`config.mk`:
```
export PLATFORM = asap7
export DESIGN_NAME = fifo_wr_arbiter_flat
export DESIGN_NICKNAME = d
export VERILOG_FILES = /design/src/rtl/fifo_wr_arbiter_if.sv /design/src/rtl/fifo_wr_arbiter.sv /design/src/flat_wrapper.sv
export SDC_FILE = /design/constraint.sdc
export NUM_CORES = 1
export LEC_CHECK = 0
export BUFFER_PORTS_ARGS = -buffer_cell BUFx2_ASAP7_75t_R
export CAP_MARGIN = 20
export CORE_ASPECT_RATIO = 0.8
export CORE_MARGIN = 0.5
export CORE_UTILIZATION = 45
export CORNER = TC
export DETAILED_ROUTE_END_ITERATION = 7
export GPL_TIMING_DRIVEN = 0
export PLACE_DENSITY_LB_ADDON = 0.3
export SYNTH_ARGS = -nofsm -noshare
export SYNTH_HDL_FRONTEND = slang
export SYNTH_SLANG_ARGS = --single-unit
```
`constraint.sdc`:
```
# times in ps, capacitances in fF
create_clock -name clk -period 336 [get_ports clk]
set_input_delay 84 -clock clk [delete_from_list [all_inputs] [get_ports clk]]
set_output_delay 84 -clock clk [all_outputs]
set_load 1 [all_outputs]
```
`src/rtl/fifo_wr_arbiter_if.sv`:
```
// Write-side bundle between NUM_REQ producers, the arbiter and the FIFO write port.
interface fifo_wr_arbiter_if #(
   parameter int NUM_REQ = 4,
   parameter int DATA_W  = 8
);
   localparam int ID_W = (NUM_REQ > 1) ? $clog2(NUM_REQ) : 1;

   logic [NUM_REQ-1:0]        req;
   logic [NUM_REQ-1:0]        req_last;
   logic [NUM_REQ*DATA_W-1:0] req_data;
   logic                      fifo_full;
   logic [NUM_REQ-1:0]        gnt;
   logic [NUM_REQ-1:0]        ack;
   logic                      fifo_wr_en;
   logic [DATA_W-1:0]         fifo_data;
   logic                      busy;
   logic [ID_W-1:0]           owner_id;

   // Producers and the FIFO full flag drive the master side; the arbiter is the slave.
   modport master (
      output req, req_last, req_data, fifo_full,
      input  gnt, ack, fifo_wr_en, fifo_data, busy, owner_id
   );

   modport slave (
      input  req, req_last, req_data, fifo_full,
      output gnt, ack, fifo_wr_en, fifo_data, busy, owner_id
   );
endinterface

```
`src/rtl/fifo_wr_arbiter.sv`:
```
// Round-robin, burst-granular arbiter sharing one FIFO write port among NUM_REQ producers.
// Per-requester gating lives in a lane module; the FSM owns grant, beat count and fairness pointer.
module fifo_wr_arbiter_lane #(
   parameter int DATA_W = 8
) (
   input  logic              gnt,
   input  logic              req,
   input  logic              req_last,
   input  logic              fifo_full,
   input  logic [DATA_W-1:0] data,
   output logic              req_hit,
   output logic              ack,
   output logic              last_hit,
   output logic [DATA_W-1:0] data_out
);
   // gnt is only ever set in BURST, so gating by it keeps every output quiet when idle or in reset.
   assign req_hit  = gnt & req;
   assign ack      = gnt & req & ~fifo_full;
   assign last_hit = ack & req_last;
   assign data_out = gnt ? data : '0;
endmodule

module fifo_wr_arbiter #(
   parameter int NUM_REQ   = 4,
   parameter int DATA_W    = 8,
   parameter int MAX_BURST = 8
) (
   input logic                clk,
   input logic                rst,
   fifo_wr_arbiter_if.slave   bus
);
   localparam int ID_W  = (NUM_REQ > 1) ? $clog2(NUM_REQ) : 1;
   localparam int CNT_W = $clog2(MAX_BURST + 1);

   typedef enum logic {IDLE, BURST} state_t;

   state_t                           state;
   logic [NUM_REQ-1:0]               gnt;
   logic                             busy;
   logic [ID_W-1:0]                  owner_id;
   logic [ID_W-1:0]                  last_owner;
   logic [CNT_W-1:0]                 beat_cnt;

   logic [NUM_REQ-1:0]               req_hit;
   logic [NUM_REQ-1:0]               ack;
   logic [NUM_REQ-1:0]               last_hit;
   logic [NUM_REQ-1:0][DATA_W-1:0]   lane_data;
   logic [DATA_W-1:0]                data_sel;
   logic                             wr;
   logic                             owner_req;
   logic                             last_acc;
   logic                             cap_hit;
   logic                             release_now;
   logic [ID_W-1:0]                  winner;

   // First asserted request scanning upward from last+1, wrapping.
   function automatic logic [ID_W-1:0] rr_pick(input logic [NUM_REQ-1:0] r,
                                                input logic [ID_W-1:0]    last);
      logic [ID_W-1:0] pick;
      logic            found;
      int              idx;
      pick  = '0;
      found = 1'b0;
      for (int k = 1; k <= NUM_REQ; k++) begin
         idx = (int'(last) + k) % NUM_REQ;
         if (!found && r[idx]) begin
            found = 1'b1;
            pick  = ID_W'(idx);
         end
      end
      return pick;
   endfunction

   for (genvar i = 0; i < NUM_REQ; i++) begin : g_lane
      fifo_wr_arbiter_lane #(.DATA_W(DATA_W)) u_lane (
         .gnt      (gnt[i]),
         .req      (bus.req[i]),
         .req_last (bus.req_last[i]),
         .fifo_full(bus.fifo_full),
         .data     (bus.req_data[i*DATA_W +: DATA_W]),
         .req_hit  (req_hit[i]),
         .ack      (ack[i]),
         .last_hit (last_hit[i]),
         .data_out (lane_data[i])
      );
   end

   always_comb begin
      data_sel = '0;
      for (int i = 0; i < NUM_REQ; i++) data_sel = data_sel | lane_data[i];
   end

   assign wr          = |ack;
   assign owner_req   = |req_hit;
   assign last_acc    = |last_hit;
   assign cap_hit     = (beat_cnt == CNT_W'(MAX_BURST - 1));
   // Abandon releases without a write; last/cap only count on an accepted beat.
   assign release_now = (state == BURST) & (~owner_req | (wr & (last_acc | cap_hit)));
   assign winner      = rr_pick(bus.req, last_owner);

   always_ff @(posedge clk or posedge rst) begin
      if (rst) begin
         state      <= IDLE;
         gnt        <= '0;
         busy       <= 1'b0;
         owner_id   <= '0;
         beat_cnt   <= '0;
         last_owner <= ID_W'(NUM_REQ - 1);
      end else begin
         case (state)
            IDLE: begin
               if (|bus.req) begin
                  gnt      <= NUM_REQ'(1) << winner;
                  owner_id <= winner;
                  beat_cnt <= '0;
                  busy     <= 1'b1;
                  state    <= BURST;
               end
            end
            BURST: begin
               if (release_now) begin
                  gnt        <= '0;
                  busy       <= 1'b0;
                  last_owner <= owner_id;
                  state      <= IDLE;
               end else if (wr) begin
                  beat_cnt <= beat_cnt + 1'b1;
               end
            end
            default: state <= IDLE;
         endcase
      end
   end

   assign bus.gnt        = gnt;
   assign bus.ack        = ack;
   assign bus.fifo_wr_en = wr;
   assign bus.fifo_data  = data_sel;
   assign bus.busy       = busy;
   assign bus.owner_id   = owner_id;
endmodule

```
`src/flat_wrapper.sv`:
```
// flat-port wrapper written by rule: the top's interface ports become plain ports
module fifo_wr_arbiter_flat 
#(
   parameter int NUM_REQ   = 4,
   parameter int DATA_W    = 8,
   parameter int MAX_BURST = 8
)
  (clk, rst, bus_req, bus_req_last, bus_req_data, bus_fifo_full, bus_gnt, bus_ack, bus_fifo_wr_en, bus_fifo_data, bus_busy, bus_owner_id);
  fifo_wr_arbiter_if #(.NUM_REQ(NUM_REQ), .DATA_W(DATA_W)) bus_i ();
  input logic clk;
  input logic rst;
  input wire logic [$bits(bus_i.req)-1:0] bus_req;
  input wire logic [$bits(bus_i.req_last)-1:0] bus_req_last;
  input wire logic [$bits(bus_i.req_data)-1:0] bus_req_data;
  input wire logic [$bits(bus_i.fifo_full)-1:0] bus_fifo_full;
  output wire logic [$bits(bus_i.gnt)-1:0] bus_gnt;
  output wire logic [$bits(bus_i.ack)-1:0] bus_ack;
  output wire logic [$bits(bus_i.fifo_wr_en)-1:0] bus_fifo_wr_en;
  output wire logic [$bits(bus_i.fifo_data)-1:0] bus_fifo_data;
  output wire logic [$bits(bus_i.busy)-1:0] bus_busy;
  output wire logic [$bits(bus_i.owner_id)-1:0] bus_owner_id;
  assign bus_i.req = bus_req;
  assign bus_i.req_last = bus_req_last;
  assign bus_i.req_data = bus_req_data;
  assign bus_i.fifo_full = bus_fifo_full;
  assign bus_gnt = bus_i.gnt;
  assign bus_ack = bus_i.ack;
  assign bus_fifo_wr_en = bus_i.fifo_wr_en;
  assign bus_fifo_data = bus_i.fifo_data;
  assign bus_busy = bus_i.busy;
  assign bus_owner_id = bus_i.owner_id;
  fifo_wr_arbiter #(.NUM_REQ(NUM_REQ), .DATA_W(DATA_W), .MAX_BURST(MAX_BURST)) u_core (.clk(clk), .rst(rst), .bus(bus_i));
endmodule
```
# Yosys cells after proc, flatten, opt, wreduce, memory -nomap -nowiden
# Index checks and enable logic that the tools add are counted.
[totals] regBits=14 inputBits=43 output_inout_bits=20
[op_classes] add_sub_neg=5 magnitude_cmp=4 n_eq_ne=5 shifts=1 mux=36 bitwise=26 reduce_logical=18
[op_table] operator="8-bit two-way mux" count=4
[op_table] operator="8-bit bitwise OR" count=3
[op_table] operator="4-bit two-way mux" count=5
[op_table] operator="3-bit by 4-bit less-than comparator with 1-bit output (second input constant)" count=4
[op_table] operator="4-bit case mux with 2 select lines" count=2
[op_table] operator="4-bit OR reduction" count=4
[op_table] operator="1-bit two-way mux" count=15
[op_table] operator="1-bit bitwise AND" count=14
[op_table] operator="1-bit binary-select mux with 2-bit select" count=4
[op_table] operator="2-bit two-way mux" count=4
[op_table] operator="2-bit OR reduction" count=4
[op_table] operator="2-bit != test (second input constant)" count=3
[op_table] operator="2-bit AND reduction" count=3
[op_table] operator="2-bit by 1-bit adder with 2-bit output (second input constant)" count=2
[op_table] operator="2-bit adder (second input constant)" count=2
[op_table] operator="4-bit by 1-bit adder with 4-bit output (second input constant)" count=1
[op_table] operator="1-bit bitwise AND (first input constant)" count=4
[op_table] operator="4-bit by 3-bit equality test with 1-bit output (second input constant)" count=1
[op_table] operator="1-bit case mux with 2 select lines" count=2
[op_table] operator="1-bit by 2-bit << shifter with 4-bit output (first input constant)" count=1
[op_table] operator="1-bit logical AND" count=3
[op_table] operator="1-bit logical NOT" count=3
[op_table] operator="1-bit NOT" count=3
[op_table] operator="3-bit AND reduction" count=1
[op_table] operator="other kinds (2)" count=3

# Depth between registers and ports, before layout
# Gate-level depths: netlist of the first run.
[logic_depth] word_depth=19 ltp_mapped=6 ltp_nobuf=6

# Modules after synthesis
# A second synthesis of the first run with hierarchy kept.
[hier_totals] cells_unflattened=140 hier_area_um2=17.277
[by_module_without_submodules] module="fifo_wr_arbiter" n_inst=1 cells_each=88 area_each_um2=12.378 seq_area_each_um2=5.307
[by_module_without_submodules] module="fifo_wr_arbiter_lane" n_inst=4 cells_each=13 area_each_um2=1.225 seq_area_each_um2=0.000

# Worst setup path after synthesis of the first run
# No wires, ideal clock.
[synth_timing] kind="input-to-reg" from="input port bus_fifo_full" to="register u_core.beat_cnt[2]" setup_time_ps=23.3 arrival_ps=258.7 required_time_ps=312.7 setup_slack_ps=54.0 stages=6 path_cell_list="INVx3 -> AND4x1 -> OR4x1 -> OR5x1 -> AO22x2 -> AOI21x1"
[synth_between] elab_chain_len=10 word_cells_on_any_way=18 classes_between="eq/ne (2); bitwise (13); reduce/logical (3)"
[synth_lines] item="start, declared" line_no="flat_wrapper.sv:15" rtl="input wire logic [$bits(bus_i.fifo_full)-1:0] bus_fifo_full;"
[synth_lines] item="1-bit NOT (*)" line_no="fifo_wr_arbiter.sv:18" rtl="assign ack = gnt & req & ~fifo_full;"
[synth_lines] item="1-bit bitwise AND" line_no="fifo_wr_arbiter.sv:18"
[synth_lines] item="1-bit bitwise AND" line_no="fifo_wr_arbiter.sv:19" rtl="assign last_hit = ack & req_last;"
[synth_lines] item="4-bit OR reduction" line_no="fifo_wr_arbiter.sv:95" rtl="assign last_acc = |last_hit;"
[synth_lines] item="1-bit bitwise OR" line_no="fifo_wr_arbiter.sv:98" rtl="assign release_now = (state == BURST) & (~owner_req | (wr & (last_acc | cap_hit)));"
[synth_lines] item="1-bit bitwise AND" line_no="fifo_wr_arbiter.sv:98"
[synth_lines] item="1-bit bitwise OR" line_no="fifo_wr_arbiter.sv:98"
[synth_lines] item="1-bit bitwise AND" line_no="fifo_wr_arbiter.sv:98"
[synth_lines] item="2-bit != test (no line)"
[synth_lines] item="3-bit AND reduction (no line) (*)"
[synth_lines] item="end signal, assigned" line_no="fifo_wr_arbiter.sv:127" rtl="beat_cnt <= beat_cnt + 1'b1;"
[synth_lines] item="end, declared" line_no="fifo_wr_arbiter.sv:42" rtl="logic [CNT_W-1:0] beat_cnt;"
# Mark *: on every way between the ends. The rest lies on a longest branch, timed or not.
# A chain may end at the register's enable or synchronous reset.

# Final worst setup path of the first run
[layout_timing] from="register u_core.gnt[0], in the netlist u_core.bus.gnt[0]" to="output port bus_fifo_data[6]"
[layout_between] elab_chain_len=4
[layout_lines] item="start, declared" line_no="fifo_wr_arbiter.sv:38" rtl="logic [NUM_REQ-1:0] gnt;"
[layout_lines] item="start signal, assigned" line_no="fifo_wr_arbiter.sv:113" rtl="gnt <= NUM_REQ'(1) << winner;"
[layout_lines] item="8-bit two-way mux" line_no="fifo_wr_arbiter.sv:20" rtl="assign data_out = gnt ? data : '0;"
[layout_lines] item="8-bit bitwise OR (3 in a row)" line_no="fifo_wr_arbiter.sv:90" rtl="for (int i = 0; i < NUM_REQ; i++) data_sel = data_sel | lane_data[i];"
[layout_lines] item="end, declared" line_no="flat_wrapper.sv:19" rtl="output wire logic [$bits(bus_i.fifo_data)-1:0] bus_fifo_data;"
# Every way passes these cells.

==> summary.txt, run 1 <==
STA
  – Setup violators final: 0
  – Final Skew: approximately 3.2 ps
  – Max-slew violation count: 0
  – Final worst path period share: approximately 96%
  – Worst slew pin tran: between 100 and 150 ps
  – F_max: just over 3000 MHz
  – Minimum clock period: between 300 and 400 ps
  – RSZ-0062 raised after global routing: false
  – Final hold violation count: 0
  – TNS Setup: 0 ps
  – Slew margin rel.: 61.44%
  – Hold Slack: around 55 ps

Clock network
  – Sink Count: 14
  – Clock Tree Buf Depth: 2
  – H-tree Lvls: 1
  – Hold-fix buffer count after cts: 0
  – Post-CTS Setup Repair Bufs: 0
  – Worst skew pair latency: ~43 ps
  – Root Buffer: BUFx2
  – TritonCTS buffer count: 3
  – CTS tree: built
  – PostCTS Resize Cnt: 0
  – Clk slew on worst S/H paths: 27 ps

Logic synthesis
  – Sequential fraction of the synthesis area: a little over a third
  – Simple-Gate Fraction of Synth Area: between 10% and 20%
  – Leading area contributor after synthesis: DFFASRHQNx1
  – Yosys cell types: 25
  – Avg Inst Size Synth: about 0.13 um^2
  – Count leader, synth: INVx1
  – Xor/xnor share of the synthesized area: 0%
  – Synth top area share: around a third
  – Largest family of logic cells by synthesized area: compound AO/OA/AOI/OAI gates
  – Ys flop type: DFFASRHQNx1
  – Synthesized cell area: roughly 15 um^2
  – Adder-cell share of the synthesized area: 0%
  – Largest cells by area after synthesis: DFFASRHQNx1 35%, AO221x1 7.6%, AO22x1 6.9%
  – Compound-Gate Fraction of Synth Area: a little over a third
  – Yosys reg bits: 14
  – Mapped Cells: approximately 120
  – YS warnings: 1
  – Most frequent cells after synthesis: 17 x INVx1, 14 x DFFASRHQNx1, 13 x BUFx2
  – FFs w/ async S/R, synth: 100.0%

Floorplan
  – I/O pins: 63
  – Initial Utilization: roughly 46%
  – Row cnt: 19
  – Die Y-Extent: roughly 6.2 um
  – Core area: 32.97 um^2
  – Die width: 7.514 um
  – DIE AREA: roughly 47 um^2

Final layout
  – Design Area, Final: about 22 um^2
  – Post-layout util: 66.34%
  – Share of layout cells above drive strength 1: about half
  – N_diodes: 0
  – Nets: roughly 250
  – Synth-to-layout area growth: 43.13%

GRT
  – Maximum number of pins on one net before global-route repair: 15
  – Tot GR Track Use: 9.573%
  – First-pass GRT wire length: roughly 560 um
  – Grt total ovfl: 0
  – Vias in the first global route: about 1400

Power
  – Pwr dens: 14760 nW/um^2
  – Leakage power: around 16 nW
  – PnR Total Power: roughly 0.32 mW
  – Peak VDD IR: ~3.2 mV

Critical path
  – CP Data Required Time: ~250 ps
  – Crit. End Element: output port
  – Worst Setup Start Kind: register
  – Critical setup path kind: reg -> out
  – Critical path fanouts, max: 10
  – R2R cell count: 6
  – Data arrival, critical path: about 240 ps

Routing
  – Vias: approximately 1500
  – DR WL/cell: 1.523 um
  – Initial DRC Count: between 40 and 50
  – DRT Wirelength: around 360 um
  – Post-route ant nets: 0
  – Vias per cell: between 6 and 7
  – First-pass DRT Iterations: 4
  – DR DRC count: 0

Outcome
  – Outcome: complete, no violations

Place
  – Final RePlAce weighted congestion: roughly 0.53
  – Port Buffer Count: between 60 and 70
  – DP Wirelength: roughly 300 um
  – Placement Cell Area: around 21 um^2

Hold path
  – Hold path cells: 1
  – Min-Delay Path Class: reg -> reg

Run
  – Max cap viols: 0
final timing paths:
kind | startpoint | endpoint | slack (ps)
max | u_core.bus.gnt[0]$_DFFE_PP0P_ | bus_fifo_data[6] | 13
min reg2reg | u_core.beat_cnt[3]$_DFFE_PP0P_ | u_core.beat_cnt[3]$_DFFE_PP0P_ | 55
max reg2reg | u_core.beat_cnt[0]$_DFFE_PP0P_ | u_core.beat_cnt[2]$_DFFE_PP0P_ | 44
min in group asynchronous | rst | u_core.state$_DFF_PP0_ | 64
min | u_core.beat_cnt[3]$_DFFE_PP0P_ | u_core.beat_cnt[3]$_DFFE_PP0P_ | 55
max in group asynchronous | rst | u_core.last_owner[0]$_DFFE_PP1P_ | 212
report_power, final:
part | total, mW | switching [mW] | internal (mW)
sequential | 0.0824 | 0.0151 | 0.0673
clock | 0.0354 | 0.0163 | 0.0191
combinational | 0.205 | 0.0975 | 0.107
total | 0.323 | 0.129 | 0.194
critical path, cell delays in order, from the launching register on:
cell and delay [ps]:
DFFASRHQNx1 63, INVx1 17, BUFx2 33, AO22x1 31, AO221x1 31, BUFx2 20
state kept, by name, indices dropped and copies added, names as in the netlist:
signal	cells
u_core.state	1
u_core.bus.owner_id	2
u_core.last_owner	2
u_core.bus.busy	1
u_core.beat_cnt	4
u_core.bus.gnt	4
cells by family after synthesis:
logic type | after synthesis
buf+inv | 31
flops | 14
compound gates | 45
other cells | 1
simple gates | 31
metal layers:
metal  vias to the layer above  track usage [%]  wire (um)
M1                         585                -          -
M2                         753            21.89        123
M3                         131            18.93        165
M4                          48            3.565         52
M5                           0            2.462         24
M6                           0                0          0
M7                           -                0          0
placed cells by master, fill, tap and decap left out, types with 4 or more instances in the layout:
cell type and n:
AND2x2 5, AND3x1 5, AO21x1 11, AO221x1 8
AO22x1 8, AO32x1 6, BUFx2 78, DFFASRHQNx1 14
INVx1 17, NAND2x1 7, NOR2x1 4, OA21x2 4
TIEHIx1 14
area by class of cell:
class | count | area, um^2
Inverter | 18 | 0.8165
Clock buffer | 4 | 0.3937
Tap cell | 38 | 1.108
Buffer | 13 | 0.9477
Sequential cell | 14 | 5.307
Fill cell | 185 | 11.10
Timing Repair Buffer | 62 | 4.520
Multi-Input combinational cell | 76 | 8.165
Tie cell | 14 | 0.6124
stage by stage:
| step | worst slack, ps | std cells |
|---|---|---|
| after floorplan | 53.99 | 135 |
| after CTS | 12.07 | 239 |
| after global placement | 16.62 | 235 |
| after detailed placement | 13.22 | 235 |
| after global routing | 4.985 | 239 |
| final | 12.89 | 239 |
No activity file was read; power rests on OpenSTA's default activity.
==> run 2, diff against run 1 <==
--- a/config.mk
+++ b/config.mk
@@ -14,6 +14,7 @@
 export DETAILED_ROUTE_END_ITERATION = 7
 export GPL_TIMING_DRIVEN = 0
 export PLACE_DENSITY_LB_ADDON = 0.3
+export REMOVE_ABC_BUFFERS = 1
 export SYNTH_ARGS = -nofsm -noshare
 export SYNTH_HDL_FRONTEND = slang
 export SYNTH_SLANG_ARGS = --single-unit
==> run 2 against run 1 <==
Total power fell by 3.8%. Cell area fell by 4.3%. Combinational power fell by 6%. Count of clock-buffer cells in the layout did not move. Via count fell by 1.7%. First-iteration DRC count rose by 17%. Non-clock buffer count fell by 13. Sequential power barely moved. Clock skew rose by 0.39 ps. Critical endpoint is now bus_fifo_data[3]. Largest cell class unchanged.
==> summary.txt, run 2 (synthesis results as in run 1) <==
Outcome
  – Outcome: complete, no violations

Power
  – Fraction of power spent switching nets: between 40% and 50%
  – NetSw: around 0.13 mW
  – Seq pwr share: a little over a quarter
  – Clock network power share: 11.3%
  – Leakage power: roughly 15 nW
  – Peak VDD IR: 3.798 mV
  – Pwr dens: around 15000 nW/um^2
  – Logic pwr share: 62.2%
  – PnR Total Power: approximately 0.31 mW
  – Cell Int Power: around 0.18 mW

Routing
  – Initial DRC Count: 56
  – DR DRC count: 0
  – M2 wire length: around 120 um
  – Vias: between 1000 and 1500
  – Post-route ant nets: 0
  – Vias per cell: 6.597
  – DRT Wirelength: 362 um
  – WL M4: about 45 um
  – First-pass DRT Iterations: 2
  – M3 wire len: ~170 um
  – DR WL/cell: ~1.6 um

Floorplan
  – I/O pins: 63
  – Row cnt: 19
  – Core area: between 30 and 40 um^2
  – Die Y-Extent: 6.211 um
  – DIE AREA: 46.67 um^2
  – Die width: between 7 and 8 um
  – Initial Utilization: between 40% and 50%

Place
  – Placed cell count: around 220
  – Final RePlAce weighted congestion: around 0.52
  – DP Wirelength: a little under 300 um
  – Port Buffer Count: between 60 and 70

Critical path
  – Critical setup path kind: reg -> out
  – Worst Setup Start Kind: register
  – CP Data Required Time: around 250 ps
  – Worst r2r src: u_core.bus.gnt[0]$_DFFE_PP0P_
  – Data arrival, critical path: between 200 and 250 ps
  – Crit. Startpoint: u_core.bus.gnt[1]$_DFFE_PP0P_
  – Critical path fanouts, max: 13
  – Crit. End Element: output port

STA
  – Setup violators final: 0
  – RSZ-0062 raised after global routing: false
  – Slew margin rel.: between 60% and 70%
  – Final hold violation count: 0
  – Final Skew: 3.564 ps
  – Minimum clock period: ~320 ps
  – Max-slew violation count: 0
  – F_max: roughly 3200 MHz
  – TNS Setup: 0 ps
  – Worst slew pin tran: 124.9 ps
  – Final worst path period share: between 90% and 100%

GRT
  – Vias in the first global route: 1418
  – First-pass GRT wire length: between 500 and 600 um
  – Tot GR Track Use: under 10%
  – Maximum number of pins on one net before global-route repair: 15
  – Grt total ovfl: 0

Hold path
  – HP Start: u_core.beat_cnt[3]$_DFFE_PP0P_
  – Min-Delay Path Class: reg -> reg

Clock network
  – TritonCTS buffer count: 3
  – CTS tree: built
  – PostCTS Resize Cnt: 0
  – Post-CTS Setup Repair Bufs: 0
  – Worst skew pair latency: 43 ps
  – Clock Tree Buf Depth: 2
  – Hold-fix buffer count after cts: 0
  – Sink Count: 14
  – H-tree Lvls: 1
  – Clk slew on worst S/H paths: between 20 and 30 ps
  – Root Buffer: BUFx2

Final layout
  – N_diodes: 0
  – # fillers: around 190
  – Synth-to-layout area growth: 36.93%
  – Commonest non-fill, non-tap cell in the layout: BUFx2
  – Share of layout cells above drive strength 1: 44.68%
  – Top Registers: u_core.beat_cnt x4, u_core.bus.gnt x4
  – Non-Filler Instances: 226
  – Most frequent cells in the layout: 65 x BUFx2, 17 x INVx1, 14 x DFFASRHQNx1, 14 x TIEHIx1, 11 x AO21x1
  – Nets: 232

Run
  – Max cap viols: 0
==> run 2: changes by cell type in the layout (fill, tap and decap cells not counted), sizes merged <==
cell,delta
BUF,-13
==> run 2: power groups by stage <==
stage	registers, mW	clock network [mW]	logic, mW
2_1_floorplan	0.0815	0	0.137
3_3_place_gp	0.0830	0	0.189
3_5_place_dp	0.0837	0	0.192
4_1_cts	0.0822	0.0353	0.193
5_1_grt	0.0834	0.0367	0.202
6_report	0.0822	0.0351	0.193
==> run 2: worst paths after layout <==
| path | end | slack, ps | cells past startpoint |
|---|---|---|---|
| worst max-delay path | bus_fifo_data[3] | 20 | 4 |
| worst min-delay path | u_core.beat_cnt[3]$_DFFE_PP0P_ | 55 | 1 |
| worst max register to register | u_core.beat_cnt[2]$_DFFE_PP0P_ | 35 | 6 |
| worst min register to register | u_core.beat_cnt[3]$_DFFE_PP0P_ | 55 | 1 |
| max in group asynchronous | u_core.last_owner[0]$_DFFE_PP1P_ | 210 | 2 |
| min in group asynchronous | u_core.bus.owner_id[0]$_DFFE_PP0P_ | 65 | 2 |
==> run 2: layer usage <==
layer  share of wire (%)  GRT usage (%)  vias up
M3                    47          19.68      130
M6                     0              0        0
M1                     -              -      559
M4                    12          3.119       57
M2                    33          21.36      745
M7                     0              0        -
M5                   7.5          2.667        0
==> run 2: cell type report <==
cell class | instances | area (um^2) | area share (%)
sequential | 14 | 5.307 | 25.37
tie | 14 | 0.6124 | 2.927
multi-input combinational | 76 | 8.165 | 39.02
inverter | 18 | 0.8165 | 3.902
clock buffer | 4 | 0.3937 | 1.882
tap | 38 | 1.108 | 5.296
timing repair buffer | 62 | 4.520 | 21.60
==> run 2: metrics by stage <==
stage	area (um^2)	setup slack, ps	utilization (%)	hold slack, ps
global route	20.92	11.88	63.47	55.95
global placement	20.53	12.95	62.27	54.59
floorplan	14.90	53.51	-	52.67
finish	20.92	19.63	63.47	54.95
CTS	20.92	20.58	63.47	54.85
detailed placement	20.53	10.01	62.27	55.86
==> run 2: critical path, stage by stage, from the launching register on <==
cell and delay (ps):
DFFASRHQNx1 58, INVx1 37, AO22x1 41, AO221x1 31, BUFx2 20
==> run 3, diff against run 2 <==
--- a/config.mk
+++ b/config.mk
@@ -5,11 +5,11 @@
 export SDC_FILE = /design/constraint.sdc
 export NUM_CORES = 1
 export LEC_CHECK = 0
-export BUFFER_PORTS_ARGS = -buffer_cell BUFx2_ASAP7_75t_R
+export BUFFER_PORTS_ARGS = -buffer_cell BUFx4_ASAP7_75t_R
 export CAP_MARGIN = 20
 export CORE_ASPECT_RATIO = 0.8
 export CORE_MARGIN = 0.5
-export CORE_UTILIZATION = 45
+export CORE_UTILIZATION = 35
 export CORNER = TC
 export DETAILED_ROUTE_END_ITERATION = 7
 export GPL_TIMING_DRIVEN = 0
==> run 3 against run 2 <==
Maximum frequency down 2.5%. Critical path depth up 1. Combinational power increased by 12%. Cell area up 8.4%. First-iteration DRC count decreased by 32%. Sequential power barely moved. Wire length is 9.7% higher. Hold slack better by 0.21 ps. Final cell count is 1.3% higher. Global-route usage is 1.0 points lower. Highest routed layer unchanged. Flip-flop and latch count stayed put. Critical endpoint is now bus_fifo_wr_en. Clock skew fell by 0.42 ps. Largest cell class unchanged.
==> summary.txt, run 3 (synthesis results as in run 1) <==
Routing
  – Post-route ant nets: 0
  – First-pass DRT Iterations: 4
  – DR WL/cell: 1.734 um
  – Vias per cell: between 6 and 7
  – Initial DRC Count: 38
  – DRT Wirelength: 397 um
  – Vias: roughly 1500
  – DR DRC count: 0

Clock network
  – CTS tree: built
  – Clock Tree Buf Depth: 2
  – Post-CTS Setup Repair Bufs: 0
  – Worst skew pair latency: 42 ps
  – Sink Count: 14
  – Clk slew on worst S/H paths: roughly 23 ps
  – H-tree Lvls: 1
  – PostCTS Resize Cnt: 0
  – Hold-fix buffer count after cts: 0
  – Root Buffer: BUFx2
  – TritonCTS buffer count: 3

Floorplan
  – Initial Utilization: a little under two fifths
  – Core area: 41.64 um^2
  – Die Y-Extent: slightly below 7 um
  – Row cnt: 21
  – Die width: roughly 8.4 um
  – DIE AREA: 57.95 um^2
  – I/O pins: between 60 and 70

Place
  – Placed cell count: between 200 and 250
  – Final RePlAce weighted congestion: roughly 0.52
  – Port Buffer Count: 62
  – DP Wirelength: 324.4 um

Run
  – Max cap viols: 0

Final layout
  – Multi-input logic area: ~8.2 um^2
  – Non-Filler Instances: 229
  – Share of layout cells above drive strength 1: approximately 44%
  – Reg area: 5.307 um^2
  – Most frequent cells in the layout: 62 x BUFx4, 17 x INVx1, 14 x DFFASRHQNx1, 14 x TIEHIx1, 11 x AO21x1
  – N_diodes: 0
  – Synth-to-layout area growth: 48.38%
  – Top Registers: u_core.beat_cnt x4, u_core.bus.gnt x4
  – Commonest non-fill, non-tap cell in the layout: BUFx4
  – # fillers: between 200 and 250
  – Nets: between 200 and 250

Power
  – Cell Int Power: 0.1970 mW
  – Clock network power share: between 7 and 8%
  – Seq pwr share: around 25%
  – Fraction of power spent switching nets: 39.00%
  – Logic pwr share: between 60% and 70%
  – Peak VDD IR: roughly 3.8 mV
  – Leakage power: between 15 and 20 nW
  – NetSw: 0.1260 mW
  – Pwr dens: 14240 nW/um^2

GRT
  – Grt total ovfl: 0
  – Tot GR Track Use: 8.551%
  – Vias in the first global route: approximately 1500
  – Maximum number of pins on one net before global-route repair: 15
  – First-pass GRT wire length: 627 um

STA
  – Max-slew violation count: 0
  – Slew margin rel.: a little over 60%
  – Minimum clock period: roughly 320 ps
  – Final Skew: around 3.1 ps
  – Final hold violation count: 0
  – F_max: between 3000 and 4000 MHz
  – Final worst path period share: between 90% and 100%
  – Worst slew pin tran: between 100 and 150 ps
  – Setup violators final: 0
  – TNS Setup: 0 ps
  – RSZ-0062 raised after global routing: false

Critical path
  – Worst Setup Start Kind: register
  – Cells along the critical path: INVx1, NAND2x1, AND2x2, NOR2x1, BUFx4
  – Crit. End Element: output port
  – Data arrival, critical path: ~240 ps
  – Worst stage delay on the critical path: between 50 and 60 ps
  – Critical setup path kind: reg -> out
  – Critical path fanouts, max: 13
  – CP Data Required Time: between 200 and 300 ps
  – CP max stage cell: DFFASRHQNx1

Outcome
  – Outcome: complete, no violations

Hold path
  – Min-Delay Path Class: reg -> reg
run 3: power by group through the flow:
| stage | registers [mW] | clock network [mW] | logic [mW] |
|---|---|---|---|
| floorplan | 0.0815 | 0 | 0.137 |
| global placement | 0.0830 | 0 | 0.214 |
| detailed placement | 0.0834 | 0 | 0.216 |
| CTS | 0.0819 | 0.0245 | 0.217 |
| global route | 0.0831 | 0.0264 | 0.226 |
| finish | 0.0819 | 0.0241 | 0.217 |
run 3: worst paths after layout:
kind / startpoint / endpoint / slack (ps) / depth (start not counted)
worst max-delay path: u_core.bus.gnt[1]$_DFFE_PP0P_ / bus_fifo_wr_en / 11 / 5
worst min-delay path: u_core.beat_cnt[3]$_DFFE_PP0P_ / u_core.beat_cnt[3]$_DFFE_PP0P_ / 55 / 1
worst max register to register: u_core.bus.gnt[0]$_DFFE_PP0P_ / u_core.beat_cnt[2]$_DFFE_PP0P_ / 32 / 6
worst min register to register: u_core.beat_cnt[3]$_DFFE_PP0P_ / u_core.beat_cnt[3]$_DFFE_PP0P_ / 55 / 1
max in group asynchronous: rst / u_core.last_owner[0]$_DFFE_PP1P_ / 202 / 2
min in group asynchronous: rst / u_core.beat_cnt[0]$_DFFE_PP0P_ / 75 / 2
run 3: through the flow:
stage / cell area (um^2) / worst slack (ps) / util (%) / hold WS, ps / power [mW]
2_1_floorplan: 14.90 / 53.51 / - / 52.67 / 0.2185
3_3_place_gp: 22.45 / 11.56 / 53.92 / 54.48 / 0.2967
3_5_place_dp: 22.45 / 12.33 / 53.92 / 55.47 / 0.2994
4_1_cts: 22.67 / 9.675 / 54.45 / 54.60 / 0.3234
5_1_grt: 22.67 / 2.081 / 54.45 / 56.25 / 0.3351
6_report: 22.67 / 11.49 / 54.45 / 55.16 / 0.3230
run 3: layer usage:
| metal | global-route usage (%) | routed length [um] | up-vias |
|---|---|---|---|
| M7 | 0 | 0 | - |
| M6 | 0 | 0 | 0 |
| M5 | 4.461 | 37 | 0 |
| M4 | 3.095 | 48 | 62 |
| M3 | 16.56 | 180 | 143 |
| M2 | 18.13 | 130 | 779 |
| M1 | - | - | 558 |
run 3: final cells by class:
type | count | share of cell area [%]
repair buffers | 62 | 27.91
inverters | 18 | 3.601
clock buffers | 3 | 0.9646
well taps | 42 | 5.402
flip-flops and latches | 14 | 23.41
tie cells | 14 | 2.701
multi-input cells | 76 | 36.01
run 3: critical path: cells and delay by family, from the launching register on:
family / cells / cell delay [ps]
and+or+nand+nor: 3 / 74
DFF: 1 / 58
buffers and inverters: 2 / 64
